==> src/rtl/light_pkg.sv <==
// -----------------------------------------------------------------------------
// light_pkg
// Shared types and constants for the light level sequencer.
//   LEVEL_W / LEVEL_MAX : width and ceiling of a brightness value
//   src_e               : which requester currently owns the light
//   ramp_state_e        : ramp FSM states
//   ramp_classify()     : derives the ramp state from delivered level vs target
// -----------------------------------------------------------------------------
package light_pkg;

    localparam int                 LEVEL_W   = 4;
    localparam logic [LEVEL_W-1:0] LEVEL_MAX = 4'd15;

    typedef enum logic [1:0] {
        SRC_NONE   = 2'b00,
        SRC_MOTION = 2'b01,
        SRC_MANUAL = 2'b10
    } src_e;

    typedef enum logic [1:0] {
        RAMP_OFF,
        RAMP_RISE,
        RAMP_ON,
        RAMP_FALL
    } ramp_state_e;

    // The ramp state is a pure function of where the light is and where it
    // should be, so a target change is reflected in the same cycle.
    function automatic ramp_state_e ramp_classify(
        input logic [LEVEL_W-1:0] level,
        input logic [LEVEL_W-1:0] target
    );
        ramp_state_e st;
        if (level < target)
            st = RAMP_RISE;
        else if (level > target)
            st = RAMP_FALL;
        else if (level == '0)
            st = RAMP_OFF;
        else
            st = RAMP_ON;
        return st;
    endfunction

endpackage

==> src/rtl/light_ramp.sv <==
// -----------------------------------------------------------------------------
// light_ramp
// Moves the delivered brightness one LSB every STEP_CYCLES clocks toward the
// registered target.
//   clk    : rising-edge clock
//   rst    : synchronous, active-high reset
//   target : brightness to ramp toward
//   level  : delivered brightness (registered)
//   busy   : high while level differs from target (RISE or FALL)
// -----------------------------------------------------------------------------
module light_ramp
    import light_pkg::*;
#(
    parameter int STEP_CYCLES = 4
) (
    input  logic               clk,
    input  logic               rst,
    input  logic [LEVEL_W-1:0] target,
    output logic [LEVEL_W-1:0] level,
    output logic               busy
);

    localparam int             CNT_W    = (STEP_CYCLES > 1) ? $clog2(STEP_CYCLES) : 1;
    localparam logic [CNT_W-1:0] CNT_LAST = CNT_W'(STEP_CYCLES - 1);

    ramp_state_e        state;
    ramp_state_e        state_q;
    logic [LEVEL_W-1:0] level_q, level_d;
    logic [CNT_W-1:0]   step_cnt, step_cnt_d, step_cnt_eff;
    logic               reversal;

    // State register.
    // NOTE: reset is synchronous here, so it sits inside the clocked branch
    // and never appears in the sensitivity list.
    always_ff @(posedge clk) begin
        // NOTE: sequential state always uses non-blocking assignments so every
        // register samples the pre-edge values of its neighbours.
        if (rst) begin
            state_q  <= RAMP_OFF;
            level_q  <= '0;
            step_cnt <= '0;
        end else begin
            state_q  <= state;
            level_q  <= level_d;
            step_cnt <= step_cnt_d;
        end
    end

    // Next-state / output logic.
    always_comb begin
        // NOTE: every signal driven here gets a default first so no path can
        // leave it unassigned and infer a latch.
        state        = ramp_classify(level_q, target);
        level_d      = level_q;
        step_cnt_d   = '0;
        step_cnt_eff = step_cnt;
        reversal     = ((state == RAMP_RISE) && (state_q == RAMP_FALL)) ||
                       ((state == RAMP_FALL) && (state_q == RAMP_RISE));

        // On a direction reversal the partial step taken toward the old target
        // is discarded: this cycle counts as step 0 of the new direction, the
        // same as starting a ramp from OFF or ON.
        if (reversal)
            step_cnt_eff = '0;

        unique case (state)
            RAMP_RISE, RAMP_FALL: begin
                if (step_cnt_eff == CNT_LAST) begin
                    step_cnt_d = '0;
                    // level only ever moves toward target, so these guards
                    // never bind; they document that the value cannot wrap.
                    if (state == RAMP_RISE) begin
                        if (level_q != LEVEL_MAX)
                            level_d = level_q + 1'b1;
                    end else begin
                        if (level_q != '0)
                            level_d = level_q - 1'b1;
                    end
                end else begin
                    step_cnt_d = step_cnt_eff + 1'b1;
                end
            end
            default: step_cnt_d = '0;
        endcase
    end

    assign level = level_q;
    assign busy  = (state == RAMP_RISE) || (state == RAMP_FALL);

endmodule

==> src/rtl/light_level_sequencer.sv <==
// -----------------------------------------------------------------------------
// light_level_sequencer
// Owns the brightness input of light_controller. Arbitrates a manual override
// against night-gated motion lighting (manual wins), holds motion light for
// HOLD_CYCLES after the last detection, and ramps the delivered level.
//   clk          : rising-edge clock
//   rst          : synchronous, active-high reset
//   manual_req   : level-sensitive manual override
//   manual_level : manual target brightness
//   motion_det   : motion sensor; each high cycle re-arms the hold timer
//   motion_level : brightness used for motion lighting
//   night        : motion lighting allowed only while high
//   level_out    : delivered brightness
//   src          : current owner (00 none, 01 motion, 10 manual)
//   busy         : high while level_out is ramping toward target
// -----------------------------------------------------------------------------
module light_level_sequencer
    import light_pkg::*;
#(
    parameter int STEP_CYCLES = 4,
    parameter int HOLD_CYCLES = 16
) (
    input  logic               clk,
    input  logic               rst,
    input  logic               manual_req,
    input  logic [LEVEL_W-1:0] manual_level,
    input  logic               motion_det,
    input  logic [LEVEL_W-1:0] motion_level,
    input  logic               night,
    output logic [LEVEL_W-1:0] level_out,
    output logic [1:0]         src,
    output logic               busy
);

    localparam int                HOLD_W    = $clog2(HOLD_CYCLES + 1);
    localparam logic [HOLD_W-1:0] HOLD_LOAD = HOLD_W'(HOLD_CYCLES);

    logic [HOLD_W-1:0]  hold_cnt;
    logic               motion_active;
    logic [LEVEL_W-1:0] target, target_d;
    src_e               src_q, src_d;

    // Hold timer: reload on every detection, otherwise count down to zero.
    // It runs in daylight too, so motion just before dusk still lights.
    always_ff @(posedge clk) begin
        if (rst)
            hold_cnt <= '0;
        else if (motion_det)
            hold_cnt <= HOLD_LOAD;
        else if (hold_cnt != '0)
            hold_cnt <= hold_cnt - 1'b1;
    end

    // A detection counts in the cycle it arrives, so target follows the input
    // after exactly one clock, and a re-arm on the expiring cycle leaves no gap.
    assign motion_active = motion_det || (hold_cnt != '0);

    always_comb begin
        target_d = '0;
        src_d    = SRC_NONE;
        if (manual_req) begin
            target_d = manual_level;
            src_d    = SRC_MANUAL;
        end else if (motion_active && night) begin
            target_d = motion_level;
            src_d    = SRC_MOTION;
        end
    end

    always_ff @(posedge clk) begin
        if (rst) begin
            target <= '0;
            src_q  <= SRC_NONE;
        end else begin
            target <= target_d;
            src_q  <= src_d;
        end
    end

    assign src = src_q;

    light_ramp #(
        .STEP_CYCLES (STEP_CYCLES)
    ) u_ramp (
        .clk    (clk),
        .rst    (rst),
        .target (target),
        .level  (level_out),
        .busy   (busy)
    );

endmodule

==> config.mk <==
export PLATFORM = asap7
export DESIGN_NAME = light_level_sequencer
export DESIGN_NICKNAME = d
export VERILOG_FILES = /design/src/rtl/light_pkg.sv /design/src/rtl/light_ramp.sv /design/src/rtl/light_level_sequencer.sv
export SDC_FILE = /design/constraint.sdc
export NUM_CORES = 1
export LEC_CHECK = 0
export ABC_AREA = 1
export ABC_CLOCK_PERIOD_IN_PS = 530
export BUFFER_PORTS_ARGS = -buffer_cell BUFx2_ASAP7_75t_R
export CAP_MARGIN = 15
export CORE_ASPECT_RATIO = 1.5
export CORE_MARGIN = 1.2
export CORE_UTILIZATION = 56
export CORNER = WC
export DETAILED_ROUTE_END_ITERATION = 8
export GPL_TIMING_DRIVEN = 1
export PLACE_DENSITY = 0.83
export SETUP_SLACK_MARGIN = 40.0
export SKIP_CTS_REPAIR_TIMING = 1
export SLEW_MARGIN = 20
export SYNTH_ARGS = -nofsm -noshare
export SYNTH_HDL_FRONTEND = slang
export SYNTH_SLANG_ARGS = --single-unit
==> constraint.sdc <==
# times in ps, capacitances in fF
create_clock -name clk -period 530 [get_ports clk]
set_clock_uncertainty 5 [all_clocks]
set_input_delay 26.5 -clock clk [delete_from_list [all_inputs] [get_ports clk]]
set_output_delay 26.5 -clock clk [all_outputs]
set_load 1 [all_outputs]
# [Word level (Yosys, flattened, before mapping)]
# Index checks and enable logic that the tools add are counted.
# W data, S select, Z words.
[classes] addsub=4 reduce_logical=16 n_bitwise=1 n_mux=13 n_eq_ne=7 n_lt_le_gt_ge=2
[op_table] operator="$mux W4" n=5
[op_table] operator="$mux W2" n=5
[op_table] operator="$mux W5" n=2
[op_table] operator="$eq A2 B2 Y1 const B" n=3
[op_table] operator="$reduce_or A2 Y1" n=3
[op_table] operator="$reduce_bool A5 Y1" n=1
[op_table] operator="$sub A5 B1 Y5 const B" n=1
[op_table] operator="$add A4 B1 Y4 const B" n=1
[op_table] operator="$eq A2 B1 Y1 const B" n=2
[op_table] operator="$gt A4 B4 Y1" n=1
[op_table] operator="$logic_not A4 Y1" n=1
[op_table] operator="$lt A4 B4 Y1" n=1
[op_table] operator="$ne A4 B4 Y1 const B" n=1
[op_table] operator="$reduce_and A4 Y1" n=1
[op_table] operator="$reduce_bool A2 Y1" n=2
[op_table] operator="$reduce_bool A4 Y1" n=1
[op_table] operator="$sub A4 B1 Y4 const B" n=1
[op_table] operator="$logic_and A1 B1 Y1" n=3
[op_table] operator="$logic_or A1 B1 Y1" n=3
[op_table] operator="$reduce_or A3 Y1" n=1
[op_table] operator="$add A2 B1 Y2 const B" n=1
[op_table] operator="$ne A2 B1 Y1 const B" n=1
[op_table] operator="$mux W1" n=1
[op_table] operator="$not A1 Y1" n=1
[word_totals] wordCells=51 regBits=19 out_inout_bits=7

# [Longest topological paths before layout]
# Gate-level depths: netlist of run 1.
[depth] word_depth=10 mapped_depth=10

# [By module]
# From an unflattened synthesis of run 1, not the netlist that was laid out.
[hier_totals] hier_cells=134 hier_area_um2=16.621
[modules_own_cells] module="light_ramp" cells_per_inst=82 instances=1 area_per_inst_um2=9.900
[modules_own_cells] module="light_level_sequencer" cells_per_inst=52 instances=1 area_per_inst_um2=6.721

# [Worst setup path after synthesis of run 1]
# OpenSTA, ideal clock, no wires.
[synth_timing] path_kind="reg2reg" start="register target[3]" end="register u_ramp.level_q[1], in the netlist u_ramp.level[1]" n_path_buf=0 path_slack_ps=102.3 required_time_ps=495.8 setup_time_ps=29.2 arrival_ps=393.4 path_stages_with_launch=9 path_cell_list="DFFHQNx1 -> INVx1 -> NOR2x1 -> AOI21x1 -> OAI21x1 -> OAI21x1 -> OAI21x1 -> AO21x2 -> NOR2x2"
[synth_via] elab_chain_len=9 word_cells_on_any_way=16 classes_between="order compare (2); eq/ne (4); mux (4); reduce/logical (6)"
[synth_lines] item="from (decl)" line="light_level_sequencer.sv:40" source="logic [LEVEL_W-1:0] target, target_d;"
[synth_lines] item="from (signal assigned)" line="light_level_sequencer.sv:75" source="target <= target_d;"
[synth_lines] item="$gt A4 B4 Y1" line="light_pkg.sv:36" source="else if (level > target)"
[synth_lines] item="$mux W2" line="light_pkg.sv:36"
[synth_lines] item="$mux W2 *" line="light_pkg.sv:34" source="if (level < target)"
[synth_lines] item="$eq A2 B1 Y1 or $eq A2 B2 Y1 (tied branches)"
[synth_lines] item="$logic_and A1 B1 Y1, on equally long branches" line="light_ramp.sv:57, light_ramp.sv:58"
[synth_lines] item="$logic_or A1 B1 Y1" line="light_ramp.sv:57" source="reversal = ((state == RAMP_RISE) && (state_q == RAMP_FALL)) ||"
[synth_lines] item="$mux W2" line="light_ramp.sv:63" source="if (reversal)"
[synth_lines] item="$eq A2 B2 Y1" line="light_ramp.sv:68" source="if (step_cnt_eff == CNT_LAST) begin"
[synth_lines] item="$reduce_and A4 Y1 (no line)"
[synth_lines] item="to (signal assigned)" line="light_ramp.sv:44" source="level_q <= level_d;"
[synth_lines] item="to (decl)" line="light_ramp.sv:28" source="logic [LEVEL_W-1:0] level_q, level_d;"
# Mark *: on every way between the ends. The rest lies on a longest branch, timed or not.
# A chain may end at the register's enable or synchronous reset.

# [Final worst setup path of run 1]
[layout_timing] start="register u_ramp.level_q[3], in the netlist u_ramp.level[3]" end="register u_ramp.level_q[1], in the netlist u_ramp.level[1]"
[layout_via] elab_chain_len=10 word_cells_on_any_way=20 classes_between="order compare (2); eq/ne (5); mux (5); reduce/logical (8)"
[layout_lines] item="branches (longest 10 deep; another with $gt A4 B4 Y1)"
# Parallel ways; which one is timed is not known.

==> results of run 1 <==
## worst max path at each step
stage,start,to,slack [ps],cells after the start
2_1_floorplan,target[3],u_ramp.level[1],102,8
3_3_place_gp,u_ramp.level[3],u_ramp.level[1],73,7
3_5_place_dp,u_ramp.level[3],u_ramp.level[1],60,7
4_1_cts,u_ramp.level[3],u_ramp.level[1],57,7
5_1_grt,u_ramp.level[3],u_ramp.level[1],42,7
6_report,u_ramp.level[3],u_ramp.level[1],59,7
## flip-flops by register name, indices dropped and copies added (netlist names)
signal / flops
u_ramp.step_cnt: 2
u_ramp.state_q: 2
target: 4
u_ramp.level: 4
src: 2
hold_cnt: 5
## stage by stage
stage	area (µm²)	setup WS (ps)	hold WS, ps	total power [mW]
after floorplan	17.07	102.3	28.97	0.05902
final	20.06	58.79	2.170	0.08256
after global placement	18.84	72.78	58.21	0.06117
after global routing	20.06	42.50	0.8600	0.08512
after CTS	19.26	56.91	-23.64	0.08149
after detailed placement	18.84	59.91	58.25	0.06148
## routing by layer
metal  vias to the layer above  routed length (µm)  part of all wire [%]  global-route usage [%]
M1                         469                   -                     -                       -
M2                         583                  96                    34                   9.469
M3                          52                 158                    56                   12.81
M4                           7                  25                   8.8                   3.036
M5                           0                   3                   1.1                   1.165
M6                           0                   0                     0                       0
M7                           -                   0                     0                       0
## power groups by stage
stage | clock network [mW] | registers [mW] | logic [mW]
2_1_floorplan | 0 | 0.0397 | 0.0193
3_3_place_gp | 0 | 0.0402 | 0.0210
3_5_place_dp | 0 | 0.0402 | 0.0212
4_1_cts | 0.0213 | 0.0388 | 0.0214
5_1_grt | 0.0224 | 0.0390 | 0.0238
6_report | 0.0213 | 0.0388 | 0.0225
## area by class of cell
class                      count  area, µm²
timing repair buffer          30      2.187
multi-input combinational     85      9.564
fill                         127      8.631
sequential                    19      5.540
tap                           48      1.400
inverter                      18     0.9477
clock buffer                   4     0.4228
## logic make-up (layout without fill, tap and decap cells)
group / Yosys count / in the layout
buffers and inverters: 28 / 52
flip-flops: 19 / 19
AO/OA/AOI/OAI: 35 / 35
AND/OR/NAND/NOR: 39 / 39
XOR/XNOR: 10 / 10
adder cells (fa/ha/maj): 1 / 1
## cell usage in the layout (no fill, tap or decap)
master | synthesis | routed
BUFx2 | 6 | 33
INVx5 | 1 | 1
NAND2x1 | 11 | 11
XNOR2x1 | 1 | 1
MAJx2 | 1 | 1
OR3x1 | 1 | 1
AND2x2 | 2 | 2
NAND2x2 | 1 | 1
XOR2x2 | 5 | 5
AO21x1 | 1 | 1
XOR2x1 | 1 | 1
AO21x2 | 1 | 1
OAI22x1 | 1 | 1
AND3x1 | 6 | 6
OA211x2 | 2 | 2
OR4x2 | 1 | 1
AOI21x1 | 12 | 12
XNOR2x2 | 3 | 3
DFFHQNx1 | 19 | 19
OA21x2 | 4 | 4
NOR2x1 | 13 | 13
INVx1 | 13 | 13
INVx3 | 3 | 3
NOR2x2 | 3 | 3
AND2x4 | 1 | 1
INVx2 | 1 | 1
AOI211x1 | 1 | 1
AO32x1 | 4 | 4
OAI21x1 | 9 | 9
BUFx10 | 0 | 1
## worst max-delay path: cells and delay by family, from the launching register on
kind                      cells  cell delay, ps
xor gates and xnor gates      1              62
and+or+nand+nor               3              89
AOI/OAI and AO/OA             3             153
DFF                           1             146
## Yosys cell counts, drive strengths merged, types with 2 or more instances
cell / instances / area, µm²
AO21: 2 / 0.1895
INV: 18 / 0.9477
AO32: 4 / 0.4666
NOR2: 16 / 1.575
OA211: 2 / 0.2333
BUF: 10 / 1.021
OA21: 4 / 0.4082
AOI21: 12 / 1.400
OAI21: 9 / 1.050
XOR2: 6 / 0.9769
AND3: 6 / 0.5249
AND2: 3 / 0.3208
DFFHQN: 19 / 5.540
NAND2: 12 / 1.108
XNOR2: 4 / 0.6561
==> results.json, run 1 <==
{
  "synthFlopType": "DFFHQNx1",
  "worstPathRequired_ps": 579,
  "crit_fanout": 8,
  "fmax_mhz": 2122,
  "first_pass_iters": 4,
  "routabilityCongestion": 0.4647,
  "cts_max_level": 1,
  "clkTransAtPathRegs_ps": 54,
  "worstPathArrival_ps": 520,
  "ys_seq_area_share_pct": 32.45,
  "seqPwrFrac_pct": 47.0,
  "drc": 0,
  "clkPwrFrac_pct": 25.8,
  "crit_path_cell_trace": "XOR2x1 -> NOR2x2 -> AOI21x1 -> NOR2x2 -> OAI21x1 -> AOI21x1 -> NOR2x2",
  "fp.dieW_um": 6.908,
  "yosys.area_share.simple_pct": 21.86,
  "max_slew_margin_pct": 54.75,
  "initial_core_util_pct": 59.50,
  "ant_nets": 0,
  "syn2layout_area_growth_pct": 17.51,
  "cts.path.max_buffers": 2,
  "swShare_pct": 29.31,
  "crit_type": "reg -> reg",
  "synth_xor_xnor_area_share_pct": 9.564,
  "drt_iter0_markers": 13,
  "grt_pass1_vias": 1099,
  "fin_crit_ps": 471.2,
  "tns_ps": 0,
  "worstMarginPinSlew_ps": 144.8,
  "hold_violations": 0,
  "min_to": "src[0]",
  "portBuffers": 19,
  "hp-class": "in -> reg",
  "ys_warn_count": 1,
  "p_int_uw": 58.11,
  "dp_hpwl_um": 226.6,
  "synthAdderAreaFrac_pct": 0.7686,
  "core_area_um2": 28.69,
  "cts-root-buf": "BUFx2",
  "grt_overflow": 0,
  "wl_um": 283,
  "reg2reg_slack_ps": 59,
  "hold_depth": 4,
  "cts_made_buffers": 3,
  "power_density_nw_per_um2": 4115,
  "clock_latency_ps": 68,
  "io_pins": 20,
  "grt_max_degree": 12,
  "tritoncts": "built",
  "via_count": 1111,
  "postLayoutCoreUtil_pct": 69.92,
  "grt_first_pass_wirelength_um": 467,
  "synthCells": 132,
  "crit_path_end_kind": "flop",
  "stdcell_count": 204,
  "dieArea_um2": 63.29,
  "drive_gt1_share_pct": 40.38,
  "cp_common_cell": "NOR2x2",
  "syn_area_um2": 17.07,
  "ys_ff_latch": 19,
  "final.period_utilization_pct": 88.91,
  "slew_violations": 0,
  "reg2reg_to": "u_ramp.level[1]",
  "synth_nets": 145,
  "track_usage_pct": 5.535,
  "wl_per_cell_um": 1.387,
  "r2r_cells": 7,
  "p_leak_nw": 248.5,
  "diodes": 0,
  "synth_compound_area_share_pct": 23.83,
  "vias_per_cell": 5.446,
  "finalSetupViolCount": 0,
  "async_reset_ff_share_pct": 0,
  "peakVddDrop_uv": 2011,
  "cap_violations": 0,
  "rsz0062_at_grt": "no",
  "hold_start": "night",
  "critical_path.slowest_cell": "DFFHQNx1",
  "synth_cell_types": 32,
  "nets": 170,
  "std_cell_rows": 24,
  "rr_startpoint": "u_ramp.level[3]",
  "slowest_delay_ps": 146,
  "cts.sinks": 19,
  "worstSetupStartpointType": "flop",
  "place_inst": 189,
  "combPwrFrac_pct": 27.2,
  "syn-mean-instance-area_um2": 0.1293,
  "power_switching_uw": 24.20,
  "die_y_um": 9.162,
  "status": "finished clean",
  "synth_comb_area_leader": "compound AO/OA/AOI/OAI gates"
}
No activity file was read; power rests on OpenSTA's default activity.
==> inputs of run 2 (changes only) <==
--- a/config.mk
+++ b/config.mk
@@ -16,6 +16,7 @@
 export DETAILED_ROUTE_END_ITERATION = 8
 export GPL_TIMING_DRIVEN = 1
 export PLACE_DENSITY = 0.83
+export RECOVER_POWER = 100
 export SETUP_SLACK_MARGIN = 40.0
 export SKIP_CTS_REPAIR_TIMING = 1
 export SLEW_MARGIN = 20
==> run 2 against run 1 <==
Compared with the run above:
- routed wire length stayed put
- global-route usage stayed put
- count of clock-buffer cells in the layout stayed put
- register-to-register slack worse by 13 ps
- die area stayed put
- design area is 0.58% lower
- clock power hardly changed
- utilization is 0.41 points lower
- via count is 0.18% higher
- critical endpoint unchanged
- sequential power hardly changed
- power is 0.26% lower
- largest cell class unchanged
==> results.json, run 2 (same netlist as run 1, synthesis figures left out) <==
{
  "status": "finished clean",
  "fin_crit_ps": 483.9,
  "reg2reg_slack_ps": 46,
  "cts_made_buffers": 3,
  "slew_violations": 0,
  "hold_violations": 0,
  "grt_pass1_vias": 1099,
  "reg2reg_to": "u_ramp.level[1]",
  "r2r_cells": 8,
  "fp.dieW_um": 6.908,
  "largest-register": "hold_cnt",
  "crit_fanout": 8,
  "std_cell_rows": 24,
  "startpoint": "u_ramp.level[3]",
  "nets": 170,
  "crit_path_end_kind": "flop",
  "rr_startpoint": "u_ramp.level[3]",
  "worstPathRequired_ps": 579,
  "ant_nets": 0,
  "clock_latency_ps": 68,
  "crit_type": "reg -> reg",
  "grt_first_pass_wirelength_um": 467,
  "grt_max_degree": 12,
  "track_usage_pct": 5.535,
  "routabilityCongestion": 0.4647,
  "tritoncts": "built",
  "vias_per_cell": 5.456,
  "p_total_uw": 82.35,
  "drive_gt1_share_pct": 38.46,
  "wl_um": 283,
  "via_count": 1113,
  "largest_register_ffs": 5,
  "crit_path_end": "u_ramp.level[1]",
  "p_leak_nw": 244.1,
  "peakVddDrop_uv": 2010,
  "postLayoutCoreUtil_pct": 69.51,
  "diodes": 0,
  "worstSetupStartpointType": "flop",
  "die_y_um": 9.162,
  "cts_max_level": 1,
  "initial_core_util_pct": 59.50,
  "final_common_cell": "BUFx2",
  "dp_hpwl_um": 226.6,
  "cts-root-buf": "BUFx2",
  "grt_overflow": 0,
  "drt_iter0_markers": 13,
  "hp-class": "in -> reg",
  "power_density_nw_per_um2": 4129,
  "wl_per_cell_um": 1.387,
  "layout.cells.most_common_list": "33 x BUFx2, 19 x DFFHQNx1, 15 x INVx1, 14 x NOR2x1, 12 x AOI21x1",
  "finalSetupViolCount": 0,
  "tns_ps": 0,
  "max_slew_margin_pct": 59.42,
  "fmax_mhz": 2066,
  "final.period_utilization_pct": 91.31,
  "cap_violations": 0,
  "drc": 0,
  "first_pass_iters": 4,
  "core_area_um2": 28.69,
  "holdWs_ps": 2.007,
  "worstPathArrival_ps": 533,
  "hold_start": "night",
  "syn2layout_area_growth_pct": 16.82,
  "portBuffers": 19,
  "cts.sinks": 19,
  "dieArea_um2": 63.29,
  "postLayoutCellArea_um2": 19.95,
  "rsz0062_at_grt": "no",
  "clkTransAtPathRegs_ps": 54,
  "io_pins": 20,
  "placed_cell_area_um2": 18.84,
  "cts.path.max_buffers": 2,
  "worstMarginPinSlew_ps": 129.9
}
## run 2: area by class of cell
type,instances,area (µm²)
fill,129,8.748
clock buffer,4,0.4228
multi-input combinational,85,9.506
tap,48,1.400
inverter,18,0.8894
timing repair buffer,30,2.187
sequential,19,5.540
## run 2: layer usage
layer	wire, µm	GRT usage (%)
M6	0	0
M4	24	3.036
M7	0	0
M5	3	1.165
M2	97	9.469
M3	157	12.81
## run 2: worst min-delay path by stage
stage                end  depth (start not counted)  slack (ps)
6_report          src[0]                          4           2
2_1_floorplan     src[1]                          2          29
3_5_place_dp   target[1]                          2          58
3_3_place_gp   target[2]                          2          58
5_1_grt           src[0]                          4         0.9
4_1_cts        target[2]                          2         -24
## run 2: through the flow
stage	setup slack [ps]	cells
detailed placement	59.91	189
finish	46.07	204
global route	24.24	204
global placement	72.78	189
floorplan	102.3	132
CTS	56.91	193
## run 2: critical path: stages (launching register included)
cell      delay (ps)
DFFHQNx1         139
INVx1             59
NAND2x1           34
OAI21x1           26
AOI21x1           45
NOR2x2            34
OAI21x1           65
AOI21x1           41
NOR2x2            19
## run 2: where the power goes
group          internal [mW]  switching, mW  leakage [nW]  total, mW
clock network         0.0108         0.0106          7.07     0.0213
registers             0.0364        0.00228          51.1     0.0388
logic                 0.0108         0.0112           186     0.0222
total                 0.0580         0.0241           244     0.0823
